File: config.mk
export PLATFORM = ihp-sg13g2
export DESIGN_NAME = pipe_hazard_ctrl
export DESIGN_NICKNAME = d
export VERILOG_FILES = /design/src/rtl/pipe_hazard_ctrl.sv
export SDC_FILE = /design/constraint.sdc
export NUM_CORES = 1
export LEC_CHECK = 0
export ABC_AREA = 1
export ABC_CLOCK_PERIOD_IN_PS = 4700
export BUFFER_PORTS_ARGS = -buffer_cell sg13g2_buf_2
export CORE_MARGIN = 24
export CORE_UTILIZATION = 62
export CTS_CLUSTER_DIAMETER = 100
export DETAILED_ROUTE_END_ITERATION = 16
export PLACE_DENSITY = 0.88
export SYNTH_ARGS = -nofsm -noshare
export SYNTH_HDL_FRONTEND = slang
export SYNTH_SLANG_ARGS = --single-unit
File: constraint.sdc
create_clock -name clk -period 4.7 [get_ports clk]
set_input_delay 0.94 -clock clk [delete_from_list [all_inputs] [get_ports clk]]
set_output_delay 0.94 -clock clk [all_outputs]
set_load 0.1 [all_outputs]
File: src/rtl/pipe_hazard_ctrl.sv
// Hazard controller: shadow EX..WB destinations drive load-use/branch stalls,
// decode-redirect flush, and EX forwarding selects.
module pipe_hazard_ctrl #(
  parameter int REG_AW   = 5,
  parameter int DEPTH    = 3,
  parameter int LOAD_LAT = 1,
  parameter int BR_LAT   = 2,
  parameter int FW       = $clog2(DEPTH)
) (
  input  logic              clk,
  input  logic              reset,
  input  logic              id_valid,
  input  logic [REG_AW-1:0] id_rs1,
  input  logic [REG_AW-1:0] id_rs2,
  input  logic              id_use1,
  input  logic              id_use2,
  input  logic [REG_AW-1:0] id_rd,
  input  logic              id_reg_write,
  input  logic              id_mem_read,
  input  logic              id_branch,
  input  logic              id_redirect,
  input  logic              ext_stall,
  output logic              pc_en,
  output logic              ifid_en,
  output logic              ifid_flush,
  output logic              idex_bubble,
  output logic [FW-1:0]     fwd_a,
  output logic [FW-1:0]     fwd_b,
  output logic [31:0]       stall_cnt
);

  logic [DEPTH:1]    e_valid;
  logic [DEPTH:1]    e_wr;
  logic [DEPTH:1]    e_ld;
  logic [REG_AW-1:0] e_rd [1:DEPTH];
  logic [REG_AW-1:0] e_rs1;
  logic [REG_AW-1:0] e_rs2;

  logic load_use;
  logic br_dep;
  logic hz_stall;

  always_comb begin
    logic hit1;
    logic hit2;
    hit1     = 1'b0;
    hit2     = 1'b0;
    load_use = 1'b0;
    br_dep   = 1'b0;
    for (int j = 1; j <= DEPTH; j++) begin
      hit1 = e_valid[j] && e_wr[j] && id_use1 && (id_rs1 != '0) && (e_rd[j] == id_rs1);
      hit2 = e_valid[j] && e_wr[j] && id_use2 && (id_rs2 != '0) && (e_rd[j] == id_rs2);
      if ((j <= LOAD_LAT) && e_ld[j] && (hit1 || hit2)) load_use = 1'b1;
      if ((j <= BR_LAT) && (hit1 || hit2))             br_dep   = 1'b1;
    end
    load_use = load_use && id_valid;
    br_dep   = br_dep && id_valid && id_branch;
  end

  assign hz_stall = load_use | br_dep;

  // ext_stall freezes everything; otherwise a hazard bubbles EX and suppresses redirect
  always_comb begin
    pc_en       = !ext_stall && !hz_stall;
    ifid_en     = !ext_stall && !hz_stall;
    idex_bubble = !ext_stall && hz_stall;
    ifid_flush  = !ext_stall && !hz_stall && id_valid && id_redirect;
  end

  // Iterate oldest to youngest so the nearest producer overwrites older ones
  always_comb begin
    fwd_a = '0;
    fwd_b = '0;
    for (int k = DEPTH; k >= 2; k--) begin
      if (e_valid[1] && e_valid[k] && e_wr[k]) begin
        if ((e_rs1 != '0) && (e_rd[k] == e_rs1)) fwd_a = FW'(k - 1);
        if ((e_rs2 != '0) && (e_rd[k] == e_rs2)) fwd_b = FW'(k - 1);
      end
    end
  end

  always_ff @(posedge clk) begin
    if (reset) begin
      e_valid <= '0;
    end else if (!ext_stall) begin
      for (int k = 2; k <= DEPTH; k++) begin
        e_valid[k] <= e_valid[k-1];
        e_wr[k]    <= e_wr[k-1];
        e_ld[k]    <= e_ld[k-1];
        e_rd[k]    <= e_rd[k-1];
      end
      e_valid[1] <= id_valid && !hz_stall;
      e_wr[1]    <= id_reg_write && !hz_stall;
      e_ld[1]    <= id_mem_read && !hz_stall;
      e_rd[1]    <= id_rd;
      e_rs1      <= id_rs1;
      e_rs2      <= id_rs2;
    end
  end

  always_ff @(posedge clk) begin
    if (reset) begin
      stall_cnt <= '0;
    end else if (!pc_en && (stall_cnt != 32'hFFFF_FFFF)) begin
      stall_cnt <= stall_cnt + 32'd1;
    end
  end

endmodule
Word level (Yosys, flattened, before mapping)
Memories as Yosys holds them, arrays and structs flattened.
Index checks and enable logic that the tools add are counted.

word-level totals
  flip-flop bits (word level) = 49
  RAM bits = 15
  bits of input ports = 25
  output and inout bits = 40
  logic and storage cells = 78
  memories kept = 1

cells by class
  add/sub/neg operators = 1
  equality and inequality tests = 9
  mux-type cells = 14
  bitwise gates (word level) = 3
  reductions and logical operators = 44

memories
  memory  depth  width  rd ports  clocked after Yosys merged registers in  write ports  line  text
  e_rd    3      5      3         0                                        3            35    logic [REG_AW-1:0] e_rd [1:DEPTH];

operator list
  operator               number
  $eq 5x5->1             8
  $logic_and 1x1->1      34
  $add 32x1->32 const B  1
  $ne 32x32->1 const B   1
  $reduce_bool 5->1      4
  $mux 2                 8
  $mux 1                 6
  $logic_not 1->1        3
  $logic_or 1x1->1       2
  $not 1->1              2
  $reduce_and 2->1       1
  $or 1x1->1             1

Longest topological paths before layout
Gate-level depths: netlist of run 1.

  depth in word-level cells = 14
  depth in mapped cells = 16
  mapped depth without buffers = 16

Worst setup path after synthesis of run 1
No wires, ideal clock.

  path kind = register to output
  from = reg e_rd[0][14] (netlist name)
  to = out fwd_b[1]
  arrival = 2727 ps
  required time = 3760 ps
  path slack = 1033 ps
  cell stages (with the launch flop) = 7
  path buffers = 1
  cells stage by stage = dfrbpq_1 > buf_1 > inv_1 > a22oi_1 > nand4_1 > nor4_1 > nor4_1

RTL lines
  item           line  text
  end, declared  28    output logic [FW-1:0] fwd_b,

Worst setup path in the final report of run 1
  from = in id_rs1[1]
  to = out pc_en

on the way
  cells in the longest elaborated chain, start to end = 11
  elaborated cells between the ends (all ways) = 19
  classes of those cells = eq/ne: 2; mux: 3; bitwise: 1; reduce/logical: 13

RTL lines
  item                             line    text
  start, declared                  13      input logic [REG_AW-1:0] id_rs1,
  $reduce_bool 5->1                -
  $logic_and 1x1->1 (2 in series)  51      hit1 = e_valid[j] && e_wr[j] && id_use1 && (id_rs1 != '0) && (e_rd[j] == id_rs1);
  $logic_or 1x1->1                 53, 54
  $mux 1 (2 in series)             54      if ((j <= BR_LAT) && (hit1 || hit2)) br_dep = 1'b1;
  $logic_and 1x1->1 (2 in series)  57      br_dep = br_dep && id_valid && id_branch;
  $or 1x1->1 (*)                   60      assign hz_stall = load_use | br_dep;
  $logic_not 1->1 (*)              64      pc_en = !ext_stall && !hz_stall;
  $logic_and 1x1->1 (*)            64
  end, declared                    23      output logic pc_en,

Mark *: on every way between the ends. The rest lies on a longest branch, timed or not.

==> Flow_metrics.wiki, run 1 <==
{| class="wikitable"
! Metric !! Value
|-
| Result of the run || finished with violations
|-
| Violations in the final reports || max-fanout violations
|-
| Average size of a mapped cell || 14.4 um2
|-
| Largest net degree at the start of global routing || 17
|-
| Core Rows || 27
|-
| Global route total overflow || 0
|-
| Total clock sinks || 64
|-
| Standby leakage power || between 150 and 200 nW
|-
| Endpoints failing setup || 0
|-
| Worst slew pin tran || around 0.33 ns
|-
| Initial core utilization || 0.643
|-
| Synthesized area || between 6000 and 7000 um2
|-
| Synthesis-to-finish area growth || 19.0%
|-
| Proportion of layout cells with a drive suffix above 1 || 0.190
|-
| Final critical path time including I/O delays and setup || about 3.4 ns
|-
| Flops & latches, synth || 64
|-
| Dominant combinational cell family by area after synthesis || simple AND/OR/NAND/NOR gates
|-
| Via count of the first global-routing pass || around 3700
|-
| Sw Share || 0.196
|-
| Max-Slew Margin vs Limit || 0.868
|-
| Multiplexer area fraction after synthesis || 0
|-
| Final TNS setup || 0 ns
|-
| Drt drc || 0
|-
| Number of antenna violations at the first check in global routing || 0
|-
| Combinational fraction of design power || 0.100
|-
| Die width || ~150 um
|-
| Critical path startpoint category || input pin
|-
| Top post-synthesis cells by count || 69 x nand2_1, 64 x dfrbpq_1, 64 x inv_1
|-
| Total CTS buffers || 17
|-
| Sequential Power Share || 0.602
|-
| Endpoint class of the critical path || output pin
|-
| Number of primary I/O pins || 65
|-
| Yosys synthesis warning count || 2
|-
| Number of setup buffers added after CTS || 0
|-
| Die span in y || approximately 150 um
|-
| Clock slew at the register clock pins of the worst setup and hold paths || 0.03 ns
|-
| Type of the worst setup path || input pin to output pin
|-
| Number of instances in the synthesized netlist || slightly below 500
|-
| Dpl hpwl || about 11 mm
|-
| Pins over their fanout limit || 1
|-
| Via total after detailed routing || between 3000 and 4000
|-
| Setup clock skew after layout || roughly 0.0036 ns
|-
| Endpoints failing hold || 0
|-
| Sequential-to-total area share from yosys stat || 0.452
|-
| PD cells || between 150 and 200 nW/um2
|-
| Filler-free cell count of the finished design || 627
|-
| CP max FO || 8
|-
| Core Area || around 11000 um2
|-
| DIE AREA || between 20000 and 25000 um2
|-
| Taps Inserted || 0
|-
| Total Routing Usage GR || 0.0869
|-
| Largest area contributor in the synthesized netlist || dfrbpq_1
|-
| Cell total after placement || 610
|-
| CTS tree || built
|-
| Inserted Diodes || 0
|-
| Number of gates resized after cts || 0
|-
| Post-synthesis compound-gate area fraction || 0.127
|-
| Total wire length after detailed routing || 14.5 mm
|-
| Ratio of final minimum period to clock period || 0.716
|-
| Hold slack || 0.314 ns
|-
| Xor and xnor area share after synthesis || 0.0502
|-
| Net count reported at finish || 654
|-
| Type of the worst min-delay path || flop to flop
|-
| Maxcap violations || 0
|-
| Worst endpoint required time || around 3.8 ns
|-
| Crit path arrival time || approximately 2.4 ns
|-
| Maximum vdd ir drop || approximately 1800 uV
|-
| Final Max Tran Viols || 0
|-
| Clk buf depth || 2
|-
| Sw Pwr || ~0.26 mW
|-
| Count of different cell masters after synthesis || 32
|-
| Int Power || around 1.1 mW
|-
| Clock latency on the worst-skew pair || 0.33 ns
|-
| Most frequent cell after synthesis || nand2_1
|-
| First-pass iteration count of the detailed router || 4
|-
| Dominant synthesized flop cell || dfrbpq_1
|-
| Number of buffers inserted for hold repair after clock tree synthesis || 0
|-
| RD Place Congestion || ~0.53
|-
| Post-route antenna net violation count || 0
|-
| Port-buffer cells || 64
|-
| Cell at the root of the clock tree || buf_4
|-
| Largest cells by area after synthesis || dfrbpq_1 45%, nand2_1 7.2%, nand3_1 5.4%, inv_1 5.0%, o21ai_1 4.6%
|-
| Per-cell via count in the routed design || 5.76
|-
| Wire length per cell || around 23 um
|-
| Post-synthesis share of cell area spent on and, or, nand and nor gates || 0.274
|-
| Unrepaired setup endpoints after global routing || no
|-
| Number of violations reported at the end of detailed-routing iteration 0 || ~340
|-
| Share of the synthesized area in the top cell type || 0.452
|-
| Htree depth || 4
|-
| Fmax achieved || about 300 MHz
|-
| Share of power burned in the clock network || 0.298
|-
| Global-route wire length before repair || 23.5 mm
|}
-- worst max-delay path, cell delays in order --
cell and delay [ns]:
buf_2 0.08, nor3_1 0.13, nand3_1 0.13, nor2b_1 0.10
nand4_1 0.04, o21ai_1 0.05, a21oi_1 0.09, a21oi_1 0.07
nand2_1 0.09, nand2_1 0.13, inv_1 0.10, buf_1 0.19
buf_2 0.27
-- path summary, 6_finish.rpt --
kind | from | to | slack, ns | depth (start not counted)
worst max-delay path | id_rs1[1] | pc_en | 1.34 | 13
worst min-delay path | stall_cnt[13] | stall_cnt[13] | 0.31 | 2
worst max register to register | stall_cnt[0] | stall_cnt[21] | 1.63 | 15
worst min register to register | stall_cnt[13] | stall_cnt[13] | 0.31 | 2
-- kinds of logic (layout without fill, tap and decap cells) --
kind of cell / Yosys count / in the layout
xor gates and xnor gates: 24 / 24
and+or+nand+nor: 214 / 214
other: 1 / 64
AOI/OAI and AO/OA: 89 / 89
buffers and inverters: 91 / 172
DFF: 64 / 64
-- metrics by stage --
step | area (um2) | worst slack [ns] | util | power (mW)
floorplan | 7390 | 1.03 | - | 0.912
global placement | 7860 | 1.44 | 0.729 | 0.946
detailed placement | 7860 | 1.35 | 0.729 | 0.952
CTS | 8250 | 1.34 | 0.765 | 1.36
global route | 8250 | 1.15 | 0.765 | 1.41
finish | 8250 | 1.34 | 0.765 | 1.35
-- layout by cell type (no fill, tap or decap), types with 3 or more instances in the layout --
cell,count
buf_2,64
nor2_2,6
nand4_1,13
nand2b_1,5
nand2_2,19
nor4_1,5
a21oi_1,30
and3_1,4
a22oi_1,16
tiehi,64
inv_1,64
a221oi_1,3
xnor2_1,16
buf_8,16
nand2_1,69
dfrbpq_1,64
nor3_2,4
a21oi_2,5
xor2_1,8
o21ai_1,35
nor3_1,9
nor2_1,27
nand3_1,41
buf_1,24
nor2b_1,7
-- flip-flops by register name, summed over array words and instances (netlist names) --
name,flops
e_ld,1
e_rd,15
e_rs1,5
e_rs2,5
e_valid,3
e_wr,3
stall_cnt,32
-- power by group through the flow --
stage | Combinational (mW) | Clock [mW] | Sequential (mW)
after global placement | 0.125 | 0 | 0.821
after detailed placement | 0.131 | 0 | 0.821
after CTS | 0.133 | 0.409 | 0.815
after floorplan | 0.0954 | 0 | 0.816
after global routing | 0.149 | 0.437 | 0.819
final | 0.135 | 0.402 | 0.815
-- routing by layer --
| metal | GRT usage | wire [um] | share of wire | vias to the layer above |
|---|---|---|---|---|
| Metal3 | 0.131 | 6240 | 0.43 | 143 |
| Metal1 | - | - | - | 1869 |
| Metal2 | 0.222 | 7270 | 0.50 | 1598 |
| Metal4 | 0.00537 | 934 | 0.064 | 4 |
| Metal5 | 0 | 47 | 0.0032 | - |
-- final cells by class --
| type | count | area (um2) |
|---|---|---|
| sequential | 64 | 3140 |
| clock buffer | 17 | 392 |
| tie | 64 | 464 |
| fill | 505 | 2530 |
| timing repair buffer | 88 | 755 |
| inverter | 67 | 374 |
| multi-input combinational | 327 | 3130 |
No activity file was read; power rests on OpenSTA's default activity.
==> inputs of run 2 (changes only) <==
ABC_CLOCK_PERIOD_IN_PS = 3250   (was 4700)
CORE_UTILIZATION = 58   (was 62)
PLACE_DENSITY = 0.83   (was 0.88)
clock period = 3.25 ns   (was 4.7 ns; I/O delays follow)
==> run 2 against run 1 <==
  * Combinational power grew 43%
  * Clock skew is essentially flat
  * Critical endpoint unchanged
  * Clock-buffer cell count is the same
  * Critical path type unchanged
  * Non-clock buffer count is the same
  * Global-route usage shrank 0.72 points
  * Final cell count is the same
  * Critical path depth shrank 1
  * Highest routed layer is now Metal4
  * The flow still finishes with violations (max-fanout violations)
==> Flow_metrics.wiki, run 2 (synthesis results as in run 1) <==
{| class="wikitable"
! Metric !! Value
|-
| First-pass iteration count of the detailed router || 4
|-
| Stage delay of the slowest cell on the critical path || about 0.22 ns
|-
| Endpoint with the worst hold slack || stall_cnt[29]
|-
| Critical Path Slowest Stage Cell || buf_2
|-
| Violations in the final reports || max-fanout violations
|-
| Cell at the root of the clock tree || buf_4
|-
| Result of the run || finished with violations
|-
| Cell area after layout || approximately 8300 um2
|-
| Endpoints failing hold || 0
|-
| Cell total after placement || just over 600
|-
| PD cells || ~240 nW/um2
|-
| Filler-free cell count of the finished design || 627
|-
| Max-Slew Margin vs Limit || 0.872
|-
| Net count reported at finish || between 600 and 700
|-
| Number of buffers and inverters on the critical path || 3
|-
| Largest net degree at the start of global routing || 17
|-
| Type of the worst min-delay path || flop to flop
|-
| Type of the worst setup path || input pin to output pin
|-
| Clock slew at the register clock pins of the worst setup and hold paths || ~0.030 ns
|-
| Via count of the first global-routing pass || 3501
|-
| Number of setup buffers added after CTS || 0
|-
| Number of primary I/O pins || 65
|-
| Dpl hpwl || between 10 and 15 mm
|-
| Final critical path time including I/O delays and setup || 2.66 ns
|-
| DIE AREA || roughly 25000 um2
|-
| Drt drc || 0
|-
| Critical path startpoint category || input pin
|-
| Overall power after layout || 1.95 mW
|-
| Maximum vdd ir drop || slightly above 2000 uV
|-
| Final TNS setup || 0 ns
|-
| Global-route wire length before repair || approximately 22 mm
|-
| R2r startpoint || stall_cnt[0]
|-
| Commonest cells after routing, fill and taps aside || 69 x nand2_1, 66 x buf_2, 64 x inv_1, 64 x dfrbpq_1, 64 x tiehi
|-
| Initial core utilization || 0.601
|-
| Number of buffers inserted for hold repair after clock tree synthesis || 0
|-
| Taps Inserted || 0
|-
| Standby leakage power || about 250 nW
|-
| Capturing point of the worst reg2reg path || stall_cnt[10]
|-
| Wire length per cell || 22.3 um
|-
| Per-cell via count in the routed design || approximately 5.6
|-
| Clk buf depth || 2
|-
| Endpoint class of the critical path || output pin
|-
| Largest register FFs || 32
|-
| Maxcap violations || 0
|-
| Metal3 routed WL || between 6 and 7 mm
|-
| Worst Min Path Start || stall_cnt[29]
|-
| Global route total overflow || 0
|-
| Inserted Diodes || 0
|-
| Post-route antenna net violation count || 0
|-
| Number of gates resized after cts || 0
|-
| Biggest regs || stall_cnt: 32 flops, e_rd: 15 flops
|-
| Cell Area, Placed || around 7900 um2
|-
| Synthesis-to-finish area growth || 19.2%
|-
| Depth of the worst hold-timing path || 2
|-
| Core Rows || 28
|-
| Proportion of layout cells with a drive suffix above 1 || 0.195
|-
| Core Area || 11500 um2
|-
| Die width || 157 um
|-
| Number of antenna violations at the first check in global routing || 0
|-
| Number of violations reported at the end of detailed-routing iteration 0 || ~220
|-
| Htree depth || 4
|-
| Total CTS buffers || 17
|-
| Metal4 WL post-DR || about 560 um
|-
| RD Place Congestion || between 0.4 and 0.5
|-
| Detailed-routing wirelength on Metal2 || ~7.3 mm
|-
| Worst endpoint required time || between 2 and 3 ns
|-
| Path depth of the worst reg2reg path || 14
|-
| Total clock sinks || between 60 and 70
|-
| CTS tree || built
|-
| Port-buffer cells || 64
|-
| Reg2reg setup slack || 0.61 ns
|-
| CP max FO || 6
|-
| Clock latency on the worst-skew pair || about 0.33 ns
|-
| Fmax achieved || between 300 and 400 MHz
|-
| Ratio of final minimum period to clock period || 0.818
|-
| Total wire length after detailed routing || ~14 mm
|-
| Unrepaired setup endpoints after global routing || no
|-
| Final Max Tran Viols || 0
|-
| Kind of cell adding the most delay to the critical path || simple AND/OR/NAND/NOR gates
|-
| Worst path cell trace || buf_2, xnor2_1, nand4_1, nor2b_1, nand4_1, o21ai_1, a21oi_1, a21oi_1, nand2_1, nand2_1, inv_1, buf_2
|-
| Crit path arrival time || 2.01 ns
|-
| Setup clock skew after layout || about 0.004 ns
|-
| Pins over their fanout limit || 1
|-
| Worst slew pin tran || ~0.32 ns
|-
| Via total after detailed routing || roughly 3500
|-
| Die span in y || 157 um
|-
| Total Routing Usage GR || 0.0797
|-
| Endpoints failing setup || 0
|-
| Most common library cell in the layout ignoring fill and taps || nand2_1
|-
| Largest reg by FF count || stall_cnt
|}
run 2: worst min-delay path, stage by stage (launching register included):
cell      delay (ns)
dfrbpq_1        0.19
a21oi_1         0.05
nor2_1          0.04
run 2: layout make-up:
type,instances,area (um2)
clock buffers,17,392
fillers,564,3270
flip-flops and latches,64,3140
inverters,67,374
tie cells,64,464
multi-input cells,327,3140
repair buffers,88,758
run 2: per-layer routing:
| layer | global-route usage | vias to the layer above | part of all wire |
|---|---|---|---|
| Metal5 | 0 | - | 0 |
| Metal4 | 0.00224 | 0 | 0.040 |
| Metal3 | 0.124 | 105 | 0.44 |
| Metal2 | 0.202 | 1563 | 0.52 |
| Metal1 | - | 1870 | - |
run 2: stage by stage:
stage	hold WS, ns	util	setup WS, ns
3_5_place_dp	0.296	0.683	0.621
2_1_floorplan	0.278	-	0.529
6_report	0.300	0.717	0.591
3_3_place_gp	0.290	0.683	0.626
5_1_grt	0.314	0.717	0.288
4_1_cts	0.305	0.717	0.586
run 2: power by group:
part           switching, mW  total [mW]  internal (mW)
sequential            0.0434        1.18           1.13
clock                  0.211       0.581          0.370
combinational          0.124       0.193         0.0690
total                  0.379        1.95           1.57
run 2: worst max path at each step:
stage | from | to | slack (ns) | cells past startpoint
2_1_floorplan | id_rs1[1] | pc_en | 0.53 | 11
3_3_place_gp | id_rs1[1] | pc_en | 0.63 | 12
3_5_place_dp | id_rs1[1] | pc_en | 0.62 | 12
4_1_cts | id_rs1[4] | pc_en | 0.59 | 12
5_1_grt | stall_cnt[0] | stall_cnt[26] | 0.29 | 13
6_report | id_rs1[4] | pc_en | 0.59 | 12
==> inputs of run 3 (changes only) <==
ABC_AREA = 0   (was 1)
ABC_CLOCK_PERIOD_IN_PS = 2330   (was 3250)
CORE_UTILIZATION = 52   (was 58)
PLACE_DENSITY = 0.78   (was 0.83)
clock period = 2.33 ns   (was 3.25 ns; I/O delays follow)
==> run 3 against run 2 <==
  * The run still ends with max-fanout violations unresolved
  * Synthesized cell count is 18% lower
  * Non-clock buffer count up 2
  * Area after synthesis down 1.0%
  * Worst setup slack worse by 0.46 ns
  * Clock-buffer cell count did not move
  * First-iteration DRC count is 14% higher
  * Clock skew hardly changed
  * Power up 45%
  * Critical endpoint is now ifid_flush
  * Largest cell class unchanged
  * Highest routed layer unchanged
==> Flow_metrics.wiki, run 3 <==
{| class="wikitable"
! Metric !! Value
|-
| Maxcap violations || 0
|-
| Inserted Diodes || 0
|-
| Number of setup buffers added after CTS || 0
|-
| Clock latency on the worst-skew pair || between 0.3 and 0.4 ns
|-
| Net count reported at finish || ~570
|-
| RD Place Congestion || between 0.5 and 0.6
|-
| Pins over their fanout limit || 1
|-
| Max-Slew Margin vs Limit || 0.872
|-
| Maximum vdd ir drop || around 5700 uV
|-
| Number of primary I/O pins || 65
|-
| Htree depth || 4
|-
| Per-cell via count in the routed design || 5.93
|-
| First-pass iteration count of the detailed router || 4
|-
| Global-route wire length before repair || 21.6 mm
|-
| Synthesis-to-finish area growth || 22.3%
|-
| Core Rows || 29
|-
| Worst endpoint required time || around 1.9 ns
|-
| Standby leakage power || 308 nW
|-
| Critical path startpoint category || input pin
|-
| Total CTS buffers || 17
|-
| Total wire length after detailed routing || ~13 mm
|-
| Commonest cells after routing, fill and taps aside || 64 x tiehi, 63 x buf_2, 60 x dfrbpq_1
|-
| CTS tree || built
|-
| Post-route antenna net violation count || 0
|-
| Final critical path time including I/O delays and setup || 2.20 ns
|-
| Via total after detailed routing || between 3000 and 4000
|-
| Core Area || around 13000 um2
|-
| Crit path arrival time || between 1.5 and 2 ns
|-
| Proportion of layout cells with a drive suffix above 1 || 0.185
|-
| Endpoints failing setup || 0
|-
| Sequential Power Share || 0.608
|-
| Yosys synthesis warning count || 2
|-
| Final Max Tran Viols || 0
|-
| Most frequent cell after synthesis || dfrbpq_1
|-
| Type of the worst min-delay path || flop to flop
|-
| Top post-synthesis cells by count || 64 x dfrbpq_1, 49 x mux2_1, 31 x nor2_1
|-
| Wire length per cell || between 20 and 25 um
|-
| Endpoint class of the critical path || output pin
|-
| Filler-free cell count of the finished design || approximately 540
|-
| Sequential-to-total area share from yosys stat || 0.457
|-
| Combinational fraction of design power || 0.104
|-
| Ratio of final minimum period to clock period || 0.943
|-
| Violations in the final reports || max-fanout violations
|-
| Taps Inserted || 0
|-
| Final TNS setup || 0 ns
|-
| Biggest regs || stall_cnt: 32 flops, e_rd: 15 flops
|-
| Largest area contributor in the synthesized netlist || dfrbpq_1
|-
| Path depth of the worst reg2reg path || 10
|-
| Largest reg by FF count || stall_cnt
|-
| Int Power || 2.29 mW
|-
| Largest net degree at the start of global routing || 17
|-
| Die span in y || ~160 um
|-
| Largest cells by area after synthesis || dfrbpq_1 46%, mux2_1 13%, xnor2_1 4.7%, xor2_1 3.4%, nor2_1 3.3%
|-
| Die width || 163 um
|-
| Fill cell count || around 600
|-
| Count of different cell masters after synthesis || 34
|-
| Worst slew pin tran || around 0.32 ns
|-
| Clk buf depth || 2
|-
| Register area || approximately 3100 um2
|-
| Cell at the root of the clock tree || buf_4
|-
| Port-buffer cells || 64
|-
| Endpoints failing hold || 0
|-
| DIE AREA || between 20000 and 30000 um2
|-
| Clock slew at the register clock pins of the worst setup and hold paths || 0.03 ns
|-
| Cell total after placement || 525
|-
| Dominant synthesized flop cell || dfrbpq_1
|-
| Area of the multi-input gates || ~3500 um2
|-
| Number of instances in the synthesized netlist || between 300 and 400
|-
| Share of power burned in the clock network || 0.288
|-
| Number of violations reported at the end of detailed-routing iteration 0 || approximately 250
|-
| Result of the run || finished with violations
|-
| CP max FO || 4
|-
| Via count of the first global-routing pass || roughly 3300
|-
| Most common library cell in the layout ignoring fill and taps || tiehi
|-
| Number of antenna violations at the first check in global routing || 0
|-
| Global route total overflow || 0
|-
| Average size of a mapped cell || 17.2 um2
|-
| Setup clock skew after layout || around 0.0040 ns
|-
| Fmax achieved || 455 MHz
|-
| Total clock sinks || 64
|-
| Initial core utilization || 0.546
|-
| Largest register FFs || 32
|-
| Flops & latches, synth || 64
|-
| Synthesized area || about 7000 um2
|-
| Depth of the worst hold-timing path || 2
|-
| Total Routing Usage GR || 0.0718
|-
| Dpl hpwl || approximately 11 mm
|-
| Unrepaired setup endpoints after global routing || no
|-
| Drt drc || 0
|-
| Sw Pwr || between 0.5 and 0.6 mW
|-
| Share of the synthesized area in the top cell type || 0.457
|-
| PD cells || about 340 nW/um2
|-
| Type of the worst setup path || input pin to output pin
|-
| Sw Share || 0.188
|}
## run 3: cell types whose count changed in the layout (fill, tap and decap cells not counted), moves of 18 or more
| cell | previous run | this run |
|---|---|---|
| a21oi_1 | 30 | 12 |
| inv_1 | 64 | 13 |
| mux2_1 | 0 | 49 |
| nand2_1 | 69 | 20 |
| nand2_2 | 19 | 1 |
| nand3_1 | 41 | 20 |
| o21ai_1 | 35 | 12 |
## run 3: layer usage
layer | track usage | vias to the layer above | routed length (um)
Metal3 | 0.112 | 98 | 6010
Metal4 | 0.00188 | 0 | 551
Metal2 | 0.181 | 1447 | 6830
Metal1 | - | 1671 | -
Metal5 | 0 | - | 0
## run 3: stage by stage
step                utilization  setup slack, ns  hold WS (ns)  total power [mW]  cell area (um2)
floorplan                     -          0.00614         0.272              1.93             7360
detailed placement        0.635            0.107         0.291              2.01             7990
CTS                       0.666           0.0999         0.294              2.83             8380
finish                    0.667            0.133         0.295              2.82             8390
global route              0.667           0.0201         0.288              2.93             8390
global placement          0.635            0.181         0.289              2.00             7990
## run 3: cells by family (layout without fill, tap and decap cells)
logic type,Yosys count,after routing,share of synthesized area
AOI/OAI and AO/OA,29,29,0.0410
xor gates and xnor gates,38,38,0.0804
muxes,49,49,0.130
buffers and inverters,40,121,0.0439
other,1,64,0.00106
and+or+nand+nor,177,177,0.247
DFF,64,64,0.457
## run 3: what timing repair did
action / in CTS / in global routing
hold buffers: 0 / 0
resized for setup: 0 / 6
setup endpoints to repair: 0 / 3
## run 3: power by group through the flow
stage | registers [mW] | logic [mW] | clock network (mW)
after CTS | 1.71 | 0.289 | 0.829
after global routing | 1.73 | 0.322 | 0.877
after detailed placement | 1.72 | 0.287 | 0
after global placement | 1.72 | 0.276 | 0
after floorplan | 1.68 | 0.250 | 0
final | 1.72 | 0.292 | 0.812
## run 3: area by class of cell
class	instances	area share
multi-input cells	293	0.413
inverters	14	0.00930
flip-flops and latches	64	0.374
tie cells	64	0.0554
clock buffers	17	0.0467
repair buffers	90	0.101
## run 3: worst paths after layout
check,start,endpoint,slack [ns]
max,id_rs2[2],ifid_flush,0.13
min,e_valid[3],e_valid[3],0.30
max reg2reg,e_rd[0][9],stall_cnt[1],0.53
min reg2reg,e_valid[3],e_valid[3],0.30
## run 3: critical path: stages
cell      delay (ns)
buf_2           0.08
nor4_1          0.23
a221oi_1        0.14
a22oi_1         0.18
nand3_1         0.14
o21ai_1         0.11
and3_1          0.16
buf_2           0.22
